File: src/rtl/gf_pkg.sv
// Shared definitions for the digit-serial GF(2^k) reduce / multiply-reduce unit.
package gf_pkg;

  // Per-transaction operation select
  localparam logic GF_MODE_REDUCE = 1'b0;
  localparam logic GF_MODE_MULRED = 1'b1;

  // Controller states
  typedef enum logic [1:0] {
    ST_IDLE = 2'd0,
    ST_RUN  = 2'd1,
    ST_DONE = 2'd2
  } gf_state_e;

  // A field degree is usable when it lies in [2, max_k]
  function automatic logic grade_ok(input int k, input int max_k);
    return (k >= 2) && (k <= max_k);
  endfunction

endpackage

File: src/rtl/gf_red_step.sv
// One coefficient step of MSB-first polynomial reduction / multiply-reduction.
// REDUCE : acc' = (acc<<1 | bit) mod p
// MULRED : acc' = ((acc<<1) mod p) ^ (bit ? a : 0)
// poly_i carries p[k-1:0] plus bit k set (when k < DW), so a single xor both
// folds the overflow back in and clears the overflow bit. For k == DW the
// overflow bit falls outside the returned slice, which has the same effect.
module gf_red_step
  import gf_pkg::*;
#(
  parameter int DW = 10,
  parameter int GW = 5
) (
  input  logic [DW-1:0] acc_i,
  input  logic          bit_i,
  input  logic [DW-1:0] poly_i,
  input  logic [GW-1:0] grade_i,
  input  logic          mode_i,
  input  logic [DW-1:0] a_i,
  output logic [DW-1:0] acc_o
);

  logic [DW:0]   shifted;
  logic          top_set;
  logic [DW-1:0] reduced;

  // Shift in the next coefficient, reduce on overflow at bit k, then add a
  always_comb begin
    shifted = {acc_i, (mode_i == GF_MODE_REDUCE) ? bit_i : 1'b0};
    top_set = 1'b0;
    for (int j = 0; j <= DW; j++) begin
      if (int'(grade_i) == j) top_set = shifted[j];
    end
    reduced = top_set ? (shifted[DW-1:0] ^ poly_i) : shifted[DW-1:0];
    acc_o   = reduced;
    if ((mode_i == GF_MODE_MULRED) && bit_i) acc_o = reduced ^ a_i;
  end

endmodule

File: src/rtl/gf_mulred_seq.sv
// Digit-serial GF(2^k) unit: REDUCE (2k-bit operand mod p) or MULREDUCE
// (a*b mod p), DIGIT coefficient bits per cycle, valid/ready on both sides.
// The operand is left-aligned in a shift register on accept so the next
// coefficient to consume is always at the top; bits above the used range
// are shifted out during that alignment.
module gf_mulred_seq
  import gf_pkg::*;
#(
  parameter int DATA_WIDTH = 10,
  parameter int DIGIT      = 2
) (
  input  logic                        clk,
  input  logic                        rst_n,
  input  logic                        in_valid,
  output logic                        in_ready,
  input  logic                        mode,
  input  logic [$clog2(DATA_WIDTH):0] polyn_grade,
  input  logic [DATA_WIDTH:0]         polyn_red_in,
  input  logic [2*DATA_WIDTH-1:0]     reduc_in,
  input  logic [DATA_WIDTH-1:0]       a_in,
  input  logic [DATA_WIDTH-1:0]       b_in,
  output logic                        out_valid,
  input  logic                        out_ready,
  output logic [DATA_WIDTH-1:0]       out,
  output logic                        err
);

  localparam int GW = $clog2(DATA_WIDTH) + 1;
  localparam int OW = 2 * DATA_WIDTH;
  localparam int CW = $clog2(OW + 1);

  gf_state_e             state_q, state_d;
  logic                  mode_q, mode_d;
  logic [GW-1:0]         k_q, k_d;
  logic [DATA_WIDTH-1:0] p_q, p_d;
  logic [DATA_WIDTH-1:0] a_q, a_d;
  logic [DATA_WIDTH-1:0] acc_q, acc_d;
  logic [DATA_WIDTH-1:0] out_q, out_d;
  logic                  err_q, err_d;
  logic [OW-1:0]         opnd_q, opnd_d;
  logic [CW-1:0]         rem_q, rem_d;

  logic [DATA_WIDTH-1:0] acc_chain [DIGIT+1];
  logic [DATA_WIDTH-1:0] step_out  [DIGIT];
  logic [DIGIT-1:0]      stage_en;

  // Bit k of p is implied to be 1, so the top input bit never carries information
  logic                  unused_p_top;
  assign unused_p_top = polyn_red_in[DATA_WIDTH];

  assign in_ready  = (state_q == ST_IDLE);
  assign out_valid = (state_q == ST_DONE);
  assign out       = out_q;
  assign err       = err_q;

  assign acc_chain[0] = acc_q;

  // DIGIT chained steps; a stage past the remaining bit count passes acc through
  generate
    for (genvar gi = 0; gi < DIGIT; gi++) begin : g_stage
      assign stage_en[gi] = (gi < int'(rem_q));

      gf_red_step #(
        .DW (DATA_WIDTH),
        .GW (GW)
      ) u_step (
        .acc_i   (acc_chain[gi]),
        .bit_i   (opnd_q[OW-1-gi]),
        .poly_i  (p_q),
        .grade_i (k_q),
        .mode_i  (mode_q),
        .a_i     (a_q),
        .acc_o   (step_out[gi])
      );

      assign acc_chain[gi+1] = stage_en[gi] ? step_out[gi] : acc_chain[gi];
    end
  endgenerate

  // Controller: accept and align operands, run the digit chain, hold the result
  always_comb begin
    int kin;
    state_d = state_q;
    mode_d  = mode_q;
    k_d     = k_q;
    p_d     = p_q;
    a_d     = a_q;
    acc_d   = acc_q;
    out_d   = out_q;
    err_d   = err_q;
    opnd_d  = opnd_q;
    rem_d   = rem_q;
    kin     = int'(polyn_grade);

    case (state_q)
      ST_IDLE: begin
        if (in_valid) begin
          mode_d = mode;
          k_d    = polyn_grade;
          acc_d  = '0;
          if (grade_ok(kin, DATA_WIDTH)) begin
            for (int j = 0; j < DATA_WIDTH; j++) begin
              p_d[j] = (j < kin) ? polyn_red_in[j] : (j == kin);
              a_d[j] = a_in[j] & (j < kin);
            end
            if (mode == GF_MODE_MULRED) begin
              opnd_d = {b_in, {DATA_WIDTH{1'b0}}} << (DATA_WIDTH - kin);
              rem_d  = CW'(kin);
            end else begin
              opnd_d = reduc_in << (OW - 2 * kin);
              rem_d  = CW'(2 * kin);
            end
            state_d = ST_RUN;
          end else begin
            out_d   = '0;
            err_d   = 1'b1;
            state_d = ST_DONE;
          end
        end
      end
      ST_RUN: begin
        acc_d  = acc_chain[DIGIT];
        opnd_d = opnd_q << DIGIT;
        if (int'(rem_q) <= DIGIT) begin
          rem_d   = '0;
          out_d   = acc_chain[DIGIT];
          err_d   = 1'b0;
          state_d = ST_DONE;
        end else begin
          rem_d = rem_q - CW'(DIGIT);
        end
      end
      ST_DONE: begin
        if (out_ready) state_d = ST_IDLE;
      end
      default: state_d = ST_IDLE;
    endcase
  end

  // State and datapath registers; reset aborts any transaction in flight
  always_ff @(posedge clk or negedge rst_n) begin
    if (!rst_n) begin
      state_q <= ST_IDLE;
      mode_q  <= 1'b0;
      k_q     <= '0;
      p_q     <= '0;
      a_q     <= '0;
      acc_q   <= '0;
      out_q   <= '0;
      err_q   <= 1'b0;
      opnd_q  <= '0;
      rem_q   <= '0;
    end else begin
      state_q <= state_d;
      mode_q  <= mode_d;
      k_q     <= k_d;
      p_q     <= p_d;
      a_q     <= a_d;
      acc_q   <= acc_d;
      out_q   <= out_d;
      err_q   <= err_d;
      opnd_q  <= opnd_d;
      rem_q   <= rem_d;
    end
  end

endmodule
File: config.mk
export PLATFORM = asap7
export DESIGN_NAME = gf_mulred_seq
export DESIGN_NICKNAME = d
export VERILOG_FILES = /design/src/rtl/gf_pkg.sv /design/src/rtl/gf_red_step.sv /design/src/rtl/gf_mulred_seq.sv
export SDC_FILE = /design/constraint.sdc
export NUM_CORES = 1
export LEC_CHECK = 0
export ABC_CLOCK_PERIOD_IN_PS = 360
export BUFFER_PORTS_ARGS = -buffer_cell BUFx3_ASAP7_75t_R
export CAP_MARGIN = 0
export CORE_UTILIZATION = 55
export CORNER = BC
export DETAILED_ROUTE_END_ITERATION = 10
export PLACE_DENSITY_LB_ADDON = 0.25
export SLEW_MARGIN = 20
export SYNTH_ARGS = -nofsm -noshare
export SYNTH_HDL_FRONTEND = slang
export SYNTH_SLANG_ARGS = --single-unit
File: constraint.sdc
# times in ps, capacitances in fF
create_clock -name clk -period 360 [get_ports clk]
set_clock_uncertainty 5 [all_clocks]
set_input_delay 0 -clock clk [delete_from_list [all_inputs] [get_ports clk]]
set_output_delay 0 -clock clk [all_outputs]
set_load 2 [all_outputs]
==> flow_metrics.env, run 1 <==
export IMPL_setup_violations=0
export IMPL_irDropWorstVdd_mv=6.547
export IMPL_post_synth_num_cell_types=41
export IMPL_initial_core_util_pct=56.38
export IMPL_place_gp_congestion=0.6084
export IMPL_core_sq_um=177.9
export IMPL_avgSynthCellArea_sq_um=0.1207
export IMPL_r2r_start="k_q[0]$_DFFE_PN0P_"
export IMPL_multi_input_area_sq_um=63.19
export IMPL_ioPinCount=74
export IMPL_hold_viol=0
export IMPL_fillCellCount=971
export IMPL_period_needed_ps=354.2
export IMPL_startpoint="k_q[0]$_DFFE_PN0P_"
export IMPL_status="completed"
export IMPL_drv_cap=0
export IMPL_final_layout_size_suffix_gt1_share_pct=39.09
export IMPL_clk_pin_slew_ps=21
export IMPL_synth_seq_area_share_pct=27.97
export IMPL_post_route_period_util_pct=98.38
export IMPL_grt_pass1_wl_um=3940
export IMPL_cts_max_path_buffers=2
export IMPL_crit_arrival_ps=385
export IMPL_final_cell_mix="BUFx3, BUFx2, INVx1"
export IMPL_htreeDepth=3
export IMPL_grt_usage_pct=12.50
export IMPL_p_leak_nw=69.72
export IMPL_worstPathCellList="BUFx6f -> OR5x1 -> OA21x2 -> BUFx6f -> AO32x1 -> AO222x2 -> OR3x1 -> AND4x1 -> AND5x2 -> BUFx6f -> OAI21x1 -> AND3x1 -> OA21x2"
export IMPL_wl_um=2495
export IMPL_drt_iter0_markers=391
export IMPL_crit_slowest_cell="DFFASRHQNx1"
export IMPL_power_density_mw_per_mm2=20300
export IMPL_cp_buffers_inverters=3
export IMPL_clock_latency_ps=50
export IMPL_grt_max_degree=75
export IMPL_die_x_um=15.50
export IMPL_fmax_mhz=2823
export IMPL_seq_area_sq_um=28.05
export IMPL_worst_setup_path_end_kind="register"
export IMPL_total_power_w=0.002450
export IMPL_first_pass_iters=4
export IMPL_vias=8989
export IMPL_mostFrequentLayoutCell="BUFx3"
export IMPL_hold_class="primary input to register"
export IMPL_root_buffer="BUFx4"
export IMPL_cp_top_family="simple AND/OR/NAND/NOR gates"
export IMPL_cp_max_fo=20
export IMPL_portBuffers=72
export IMPL_cts_sinks=74
export IMPL_hold_ws_ps=1.916
export IMPL_slew_violations=0
export IMPL_ys_flop_type="DFFASRHQNx1"
export IMPL_nNetsFinal=1128
export IMPL_ant_nets=0
export IMPL_tritoncts="done"
export IMPL_rsz0062_at_grt="true"
export IMPL_ys_async_sr_fraction_pct=100.0
export IMPL_overflow=0
export IMPL_synth_cells=831
export IMPL_wl_per_cell_um=2.132
export IMPL_setup_worst_path_class="register to register"
export IMPL_ys_ff_latch=74
export IMPL_dieArea_sq_um=240.3
export IMPL_grt_pass1_vias=7618
export IMPL_synthToLayoutAreaGrowth_pct=20.37
export IMPL_tns_ps=0
export IMPL_cp_start_kind="register"
export IMPL_tightest_slew_ps=132.8
export IMPL_required_ps=391
export IMPL_antenna_cells=0
export IMPL_relSlewSlack_pct=58.50
export IMPL_min_from="a_in[2]"
export IMPL_fp_dieH_um=15.50
export IMPL_ys_warn_count=1
export IMPL_drc=0
export IMPL_hpwl_um=1794
export IMPL_fp_row_count=49
export IMPL_syn_area_sq_um=100.3
export IMPL_vias_per_cell=7.683
export IMPL_cts_buffers=9
export IMPL_slowest_delay_ps=53
export IMPL_cpMostUsedCell="BUFx6f"
sequential cells by signal, summed over array words and instances (netlist names):
name     cells
state_q      2
out         10
p_q         10
a_q         10
mode_q       1
opnd_q      20
err          1
acc_q       10
k_q          5
rem_q        5
final cells by class:
cell class	instances	share of cell area (%)
clock buffer	9	0.7609
tie	74	2.681
tap	98	2.367
inverter	85	3.092
sequential	74	23.24
timing repair buffer	217	14.99
multi-input combinational	606	52.34
clock inverter	7	0.5314
through the flow:
stage / area, sq um / cells / utilization (%) / setup slack (ps)
final: 120.7 / 1170 / 67.86 / 5.819
after global placement: 110.0 / 1038 / 61.84 / 9.979
after global routing: 120.7 / 1170 / 67.86 / -0.9164
after floorplan: 103.5 / 904 / - / 21.95
after detailed placement: 110.0 / 1038 / 61.84 / 8.411
after CTS: 118.9 / 1155 / 66.86 / 4.491
path summary, 6_finish.rpt:
kind | end | slack (ps) | depth (start not counted)
setup / recovery | out[4]$_DFFE_PN0P_ | 6 | 13
hold / removal | a_q[2]$_DFFE_PN0P_ | 2 | 5
setup reg to reg | out[4]$_DFFE_PN0P_ | 6 | 13
max in group asynchronous | acc_q[7]$_DFFE_PN0P_ | 245 | 8
min in group asynchronous | a_q[3]$_DFFE_PN0P_ | 13 | 6
hold reg to reg | opnd_q[14]$_DFFE_PN0P_ | 34 | 1
kinds of logic after synthesis:
group / synth area share [%]
buffers and inverters: 9.144
AOI/OAI and AO/OA: 30.46
xor gates and xnor gates: 3.998
other: 0.04361
DFF: 27.97
and+or+nand+nor: 28.39
per-layer routing:
layer / track usage, % / vias up / share of wire, % / wire length (um)
M2: 32.80 / 4786 / 37 / 935
M7: 0 / - / 0 / 0
M3: 22.71 / 789 / 46 / 1137
M1: - / 3373 / - / -
M4: 3.474 / 41 / 15 / 382
M5: 2.345 / 0 / 1.5 / 38
M6: 0 / 0 / 0 / 0
report_power, final:
part	total (W)	switching (W)	leakage (nW)	internal, W
Combinational	0.00158	0.000777	60.2	0.000802
Clock	0.000200	0.000127	1.17	0.0000731
Sequential	0.000671	0.000178	8.36	0.000494
cell usage after synthesis (26+ instances only):
library cell	n	area [sq um]
NAND2x1	50	4.374
DFFASRHQNx1	74	28.05
AOI21x1	26	3.033
BUFx2	55	4.010
AND3x1	50	4.374
OA211x2	42	4.899
AO32x1	27	3.149
NOR2x1	37	3.237
AO21x1	76	6.648
INVx1	84	3.674
AND2x2	40	3.499
OA21x2	39	3.980
OR3x1	70	6.124
worst min-delay path, delay by kind of cell:
kind	cells	cell delay (ps)
buffers and inverters	3	33
AOI/OAI and AO/OA	2	37
timing repair:
item	in CTS	in global routing
resized for setup	0	1
setup buffers	0	8
hold buffers	101	4
endpoints found under the setup margin	0	20
endpoints found under the hold margin	116	26
(Power assumes the default switching activity.)
==> run 2: changes to the inputs <==
- CELL_PAD_IN_SITES_DETAIL_PLACEMENT: unset -> 0
- CELL_PAD_IN_SITES_GLOBAL_PLACEMENT: unset -> 1
- CORE_UTILIZATION: 55 -> 49
- CTS_BUF_LIST: unset -> BUFx2_ASAP7_75t_R
- TNS_END_PERCENT: unset -> 5
==> run 2 against run 1 <==
Against the previous run:
- clock power down 6%
- wire length is 6.7% higher
- critical endpoint is now out[1]$_DFFE_PN0P_
- die area up 11%
- flip-flop and latch count unchanged
- cell area grew 1.2%
- register-to-register slack is essentially flat
==> flow_metrics.env, run 2 (synthesis gave the netlist of run 1 again) <==
export IMPL_post_route_period_util_pct=98.71
export IMPL_routedLengthm2_um=1049
export IMPL_ioPinCount=74
export IMPL_nNetsFinal=1140
export IMPL_top_register="opnd_q"
export IMPL_drv_cap=0
export IMPL_crit_slowest_cell="DFFASRHQNx1"
export IMPL_grt_pass1_wl_um=4135
export IMPL_p_leak_nw=69.98
export IMPL_worst_setup_path_end_kind="register"
export IMPL_power_density_mw_per_mm2=20050
export IMPL_fillCellCount=1139
export IMPL_status="completed"
export IMPL_total_power_w=0.002449
export IMPL_wl_m4_um=336
export IMPL_die_x_um=16.31
export IMPL_place_gp_congestion=0.6088
export IMPL_cpMostUsedCell="OA21x2"
export IMPL_final_cell_mix="BUFx2, BUFx3, INVx1"
export IMPL_htreeDepth=3
export IMPL_tns_ps=0
export IMPL_worstPathCellList="BUFx6f -> INVx1 -> OR5x1 -> OA21x2 -> BUFx6f -> AND2x2 -> OA211x2 -> AO211x2 -> OA21x2 -> AND5x2 -> OAI21x1 -> AND3x1 -> OA21x2"
export IMPL_hpwl_um=1950
export IMPL_timing_final_ws_setup_ps=4.633
export IMPL_slowest_delay_ps=47
export IMPL_hold_class="primary input to register"
export IMPL_drt_iter0_markers=288
export IMPL_hold_viol=0
export IMPL_fp_row_count=52
export IMPL_clk_pin_slew_ps=34
export IMPL_core_sq_um=200.2
export IMPL_first_pass_iters=4
export IMPL_required_ps=394
export IMPL_initial_core_util_pct=50.11
export IMPL_cp_max_fo=14
export IMPL_cts_max_path_buffers=2
export IMPL_synthToLayoutAreaGrowth_pct=21.82
export IMPL_wl_per_cell_um=2.240
export IMPL_fp_dieH_um=16.31
export IMPL_hold_ws_ps=3.357
export IMPL_fmax_mhz=2814
export IMPL_relSlewSlack_pct=58.58
export IMPL_wl_um=2661
export IMPL_tritoncts="done"
export IMPL_crit_arrival_ps=389
export IMPL_grt_pass1_vias=7998
export IMPL_period_needed_ps=355.4
export IMPL_mostFrequentLayoutCell="BUFx2"
export IMPL_wl_m3_um=1232
export IMPL_cts_sinks=74
export IMPL_slew_violations=0
export IMPL_drc=0
export IMPL_dieArea_sq_um=265.9
export IMPL_portBuffers=72
export IMPL_grt_usage_pct=12.06
export IMPL_rsz0062_at_grt="true"
export IMPL_vias=9204
export IMPL_root_buffer="BUFx2"
export IMPL_fin_util_pct=61.04
export IMPL_ant_nets=0
export IMPL_largest_reg_flops=20
export IMPL_setup_violations=0
export IMPL_clock_latency_ps=52
export IMPL_final_layout_size_suffix_gt1_share_pct=39.85
export IMPL_vias_per_cell=7.747
export IMPL_grt_max_degree=75
export IMPL_cts_buffers=9
export IMPL_irDropWorstVdd_mv=5.212
export IMPL_overflow=0
export IMPL_cp_start_kind="register"
export IMPL_tightest_slew_ps=132.5
export IMPL_antenna_cells=0
export IMPL_setup_worst_path_class="register to register"
export IMPL_post_place_ws_ps=0.4563
[run 2: power by group]
part	total [W]	internal [W]	switching, W
clock network	0.000188	0.0000526	0.000136
logic	0.00159	0.000798	0.000789
registers	0.000674	0.000493	0.000181
[run 2: worst paths after layout]
kind,startpoint,endpoint,slack [ps],depth (start not counted)
hold / removal,b_in[0],opnd_q[14]$_DFFE_PN0P_,3,6
setup reg to reg,k_q[2]$_DFFE_PN0P_,out[1]$_DFFE_PN0P_,5,13
max in group asynchronous,rst_n,k_q[4]$_DFFE_PN0P_,274,7
min in group asynchronous,rst_n,opnd_q[4]$_DFFE_PN0P_,9,6
hold reg to reg,opnd_q[14]$_DFFE_PN0P_,opnd_q[14]$_DFFE_PN0P_,35,1
setup / recovery,k_q[2]$_DFFE_PN0P_,out[1]$_DFFE_PN0P_,5,13
[run 2: through the flow]
stage                     cells  cell area [sq um]
final                      1188              122.2
after global routing       1188              122.2
after CTS                  1178              120.9
after detailed placement   1047              110.5
after global placement     1047              110.5
after floorplan             904              103.5
[run 2: what timing repair did]
| item | in CTS | in global routing |
|---|---|---|
| resized for setup | 1 | 2 |
| pin swaps | 1 | 2 |
| setup endpoints to repair | 19 | 19 |
| endpoints found under the hold margin | 118 | 25 |
| setup buffers | 0 | 1 |
| hold buffers | 114 | 7 |
| cloned | 1 | 0 |
[run 2: worst max-delay path, delay by kind of cell, from the launching register on]
family / cells / cell delay (ps)
simple gates: 4 / 107
buf+inv: 3 / 52
compound gates: 6 / 122
flops: 1 / 47
[run 2: area by class of cell]
type / instances / area (sq um) / share of cell area, %
repair buffers: 229 / 18.91 / 15.48
flip-flops and latches: 74 / 28.05 / 22.96
tie cells: 74 / 3.237 / 2.649
inverters: 85 / 3.732 / 3.055
clock inverters: 7 / 1.166 / 0.9547
multi-input cells: 606 / 63.39 / 51.89
clock buffers: 9 / 0.6561 / 0.5370
well taps: 104 / 3.033 / 2.482
[run 2: per-layer routing]
layer  vias up  global-route usage (%)  part of all wire (%)
M1        3399                       -                     -
M2        5033                   31.13                    39
M5           0                   2.123                   1.6
M3         720                   22.76                    46
M4          52                   2.979                    13
M6           0                       0                     0
M7           -                       0                     0
==> run 3: changes to the inputs <==
- ABC_AREA: unset -> 1
- CORE_UTILIZATION: 49 -> 48
==> run 3 against run 2 <==
Against the previous run:
- highest routed layer unchanged
- clock power fell by 12%
- non-clock buffer count shrank 8
- first-iteration DRC count down 43%
- hold slack better by 0.65 ps
- count of clock-buffer cells in the layout stayed put
- wire length is 6.1% lower
- combinational power rose by 9%
- cell area decreased by 0.39%
==> flow_metrics.env, run 3 <==
export IMPL_status="completed"
export IMPL_overflow=0
export IMPL_place_gp_congestion=0.5825
export IMPL_ys_ff_latch=74
export IMPL_swShare_pct=49.08
export IMPL_first_pass_iters=4
export IMPL_drt_iter0_markers=164
export IMPL_synth_seq_area_share_pct=28.00
export IMPL_pwr_share_seq_pct=24.7
export IMPL_routedLengthm2_um=885
export IMPL_hold_class="primary input to register"
export IMPL_p_leak_nw=68.02
export IMPL_p_sw_w=0.001241
export IMPL_p_comb_share_pct=68.7
export IMPL_cp_start_kind="register"
export IMPL_synth_most_common_cell="INVx1"
export IMPL_ioPinCount=74
export IMPL_synth_cells=839
export IMPL_cpMostUsedCell="AOI21x1"
export IMPL_irDropWorstVdd_mv=5.793
export IMPL_dieArea_sq_um=270.5
export IMPL_hpwl_um=1944
export IMPL_final_layout_size_suffix_gt1_share_pct=35.03
export IMPL_nNetsFinal=1159
export IMPL_grt_pass1_wl_um=3960
export IMPL_total_power_w=0.002528
export IMPL_slowest_delay_ps=46
export IMPL_portBuffers=72
export IMPL_largest_reg_flops=20
export IMPL_cts_sinks=74
export IMPL_cts_buffers=9
export IMPL_synthToLayoutAreaGrowth_pct=21.46
export IMPL_period_needed_ps=349.9
export IMPL_cp_max_fo=6
export IMPL_vias_per_cell=6.808
export IMPL_grt_usage_pct=11.63
export IMPL_syn_area_sq_um=100.2
export IMPL_netlist_area_leader_share_pct=28.00
export IMPL_slew_violations=0
export IMPL_drv_cap=0
export IMPL_die_x_um=16.45
export IMPL_ys_warn_count=1
export IMPL_wl_per_cell_um=2.070
export IMPL_setup_worst_path_class="register to register"
export IMPL_wl_m4_um=171
export IMPL_initial_core_util_pct=48.56
export IMPL_grt_pass1_vias=7855
export IMPL_rsz0062_at_grt="false"
export IMPL_final_cell_mix="BUFx2, INVx1, BUFx3"
export IMPL_root_buffer="BUFx2"
export IMPL_tritoncts="done"
export IMPL_core_sq_um=206.3
export IMPL_intPower_w=0.001287
export IMPL_post_route_period_util_pct=97.21
export IMPL_fillCellCount=1250
export IMPL_ant_nets=0
export IMPL_required_ps=391
export IMPL_wl_um=2500
export IMPL_ys_async_sr_fraction_pct=100.0
export IMPL_cts_max_path_buffers=2
export IMPL_tightest_slew_ps=191.6
export IMPL_fmax_mhz=2858
export IMPL_drc=0
export IMPL_relSlewSlack_pct=40.11
export IMPL_crit_arrival_ps=381
export IMPL_worstPathCellList="BUFx6f -> NAND3x1 -> NOR3x1 -> NOR2x1 -> NAND2x1 -> OAI21x1 -> BUFx6f -> AOI21x1 -> INVx1 -> NAND2x1 -> AOI21x1 -> NAND2x1 -> NAND3x1 -> NOR2x2 -> AOI21x1 -> AND2x2 -> OAI21x1 -> AOI21x1"
export IMPL_cp_top_family="simple AND/OR/NAND/NOR gates"
export IMPL_grt_max_degree=75
export IMPL_fp_dieH_um=16.45
export IMPL_tns_ps=0
export IMPL_synth_top_cell_by_area="DFFASRHQNx1"
export IMPL_setup_violations=0
export IMPL_top_register="opnd_q"
export IMPL_synth_area_top_cells="DFFASRHQNx1, AO21x1, AOI21x1"
export IMPL_post_synth_num_cell_types=42
export IMPL_ys_flop_type="DFFASRHQNx1"
export IMPL_crit_slowest_cell="DFFASRHQNx1"
export IMPL_synth_common_cells="INVx1, AO21x1, DFFASRHQNx1"
export IMPL_wl_m3_um=1376
export IMPL_cp_buffers_inverters=3
export IMPL_htreeDepth=3
export IMPL_vias=8224
export IMPL_hold_viol=0
export IMPL_fp_row_count=53
export IMPL_mostFrequentLayoutCell="BUFx2"
export IMPL_power_density_mw_per_mm2=20770
export IMPL_clk_pin_slew_ps=30
export IMPL_clock_latency_ps=51
export IMPL_p_clk_share_pct=6.5
export IMPL_worst_setup_path_end_kind="register"
export IMPL_avgSynthCellArea_sq_um=0.1194
export IMPL_antenna_cells=0
## run 3: changes by cell type after synthesis, moves of 17 or more
cell / delta
AND3x1: +17
AO21x1: +18
AO32x1: -18
AOI21x1: +31
BUFx2: -17
INVx1: +28
NOR2x1: +30
OA211x2: -32
OAI21x1: +39
OR2x2: -22
OR3x1: -70
## run 3: path summary, 6_finish.rpt
path | startpoint | endpoint | slack (ps) | cells past startpoint
max reg2reg | k_q[1]$_DFFE_PN0P_ | out[3]$_DFFE_PN0P_ | 10 | 18
min | polyn_grade[3] | k_q[3]$_DFFE_PN0P_ | 4 | 5
min reg2reg | opnd_q[4]$_DFFE_PN0P_ | opnd_q[4]$_DFFE_PN0P_ | 34 | 1
min in group asynchronous | rst_n | a_q[7]$_DFFE_PN0P_ | 11 | 7
max in group asynchronous | rst_n | acc_q[9]$_DFFE_PN0P_ | 273 | 7
max | k_q[1]$_DFFE_PN0P_ | out[3]$_DFFE_PN0P_ | 10 | 18
## run 3: metal layers
layer	up-vias	GRT usage (%)	share of wire, %
M7	-	0	0
M6	0	0	0
M5	0	2.426	2.7
M4	54	2.266	6.8
M3	399	26.73	55
M2	4516	24.55	35
M1	3255	-	-
## run 3: stage by stage
stage,area [sq um],instances,utilization (%),hold WS (ps),setup WS [ps]
global route,121.7,1208,58.99,0.4514,0.01377
detailed placement,111.0,1067,53.78,13.15,11.10
CTS,120.8,1199,58.53,0.1323,5.908
floorplan,103.4,912,-,-21.90,25.14
global placement,111.0,1067,53.78,12.69,13.76
finish,121.7,1208,58.99,4.005,10.05
## run 3: logic make-up after synthesis
kind of cell / after synthesis / synth area share (%)
other: 1 / 0.04366
DFF: 74 / 28.00
buffers and inverters: 166 / 9.386
xor gates and xnor gates: 24 / 3.856
AOI/OAI and AO/OA: 297 / 32.32
and+or+nand+nor: 277 / 26.40
## run 3: cell type report
type                    instances  area, sq um  area share, %
repair buffers                221        17.92          14.72
tie cells                      74        3.237          2.660
multi-input cells             598        62.75          51.56
flip-flops and latches         74        28.05          23.05
inverters                     120        5.482          4.505
clock inverters                 6       0.5103         0.4193
well taps                     106        3.091          2.540
clock buffers                   9       0.6561         0.5391
## run 3: what timing repair did
item | 4_1_cts | 5_1_grt
endpoints found under the hold margin | 132 | 10
hold buffers | 117 | 3
endpoints found under the setup margin | 0 | 20
setup buffers | 0 | 6
## run 3: worst reg2reg max path, stage by stage (launching register included)
cell         delay, ps
DFFASRHQNx1         46
BUFx6f              20
NAND3x1             29
NOR3x1              22
NOR2x1              13
NAND2x1              8
OAI21x1             19
BUFx6f              18
AOI21x1             11
INVx1               11
NAND2x1              8
AOI21x1             16
NAND2x1             15
NAND3x1             21
NOR2x2              20
AOI21x1             17
AND2x2              18
OAI21x1             11
AOI21x1             11
## run 3: power groups by stage
stage                     Sequential [W]  Combinational [W]  Clock, W
after detailed placement        0.000635            0.00165         0
after floorplan                 0.000615            0.00145         0
after CTS                       0.000625            0.00171  0.000167
final                           0.000625            0.00174  0.000165
after global routing            0.000634            0.00181  0.000176
after global placement          0.000633            0.00164         0
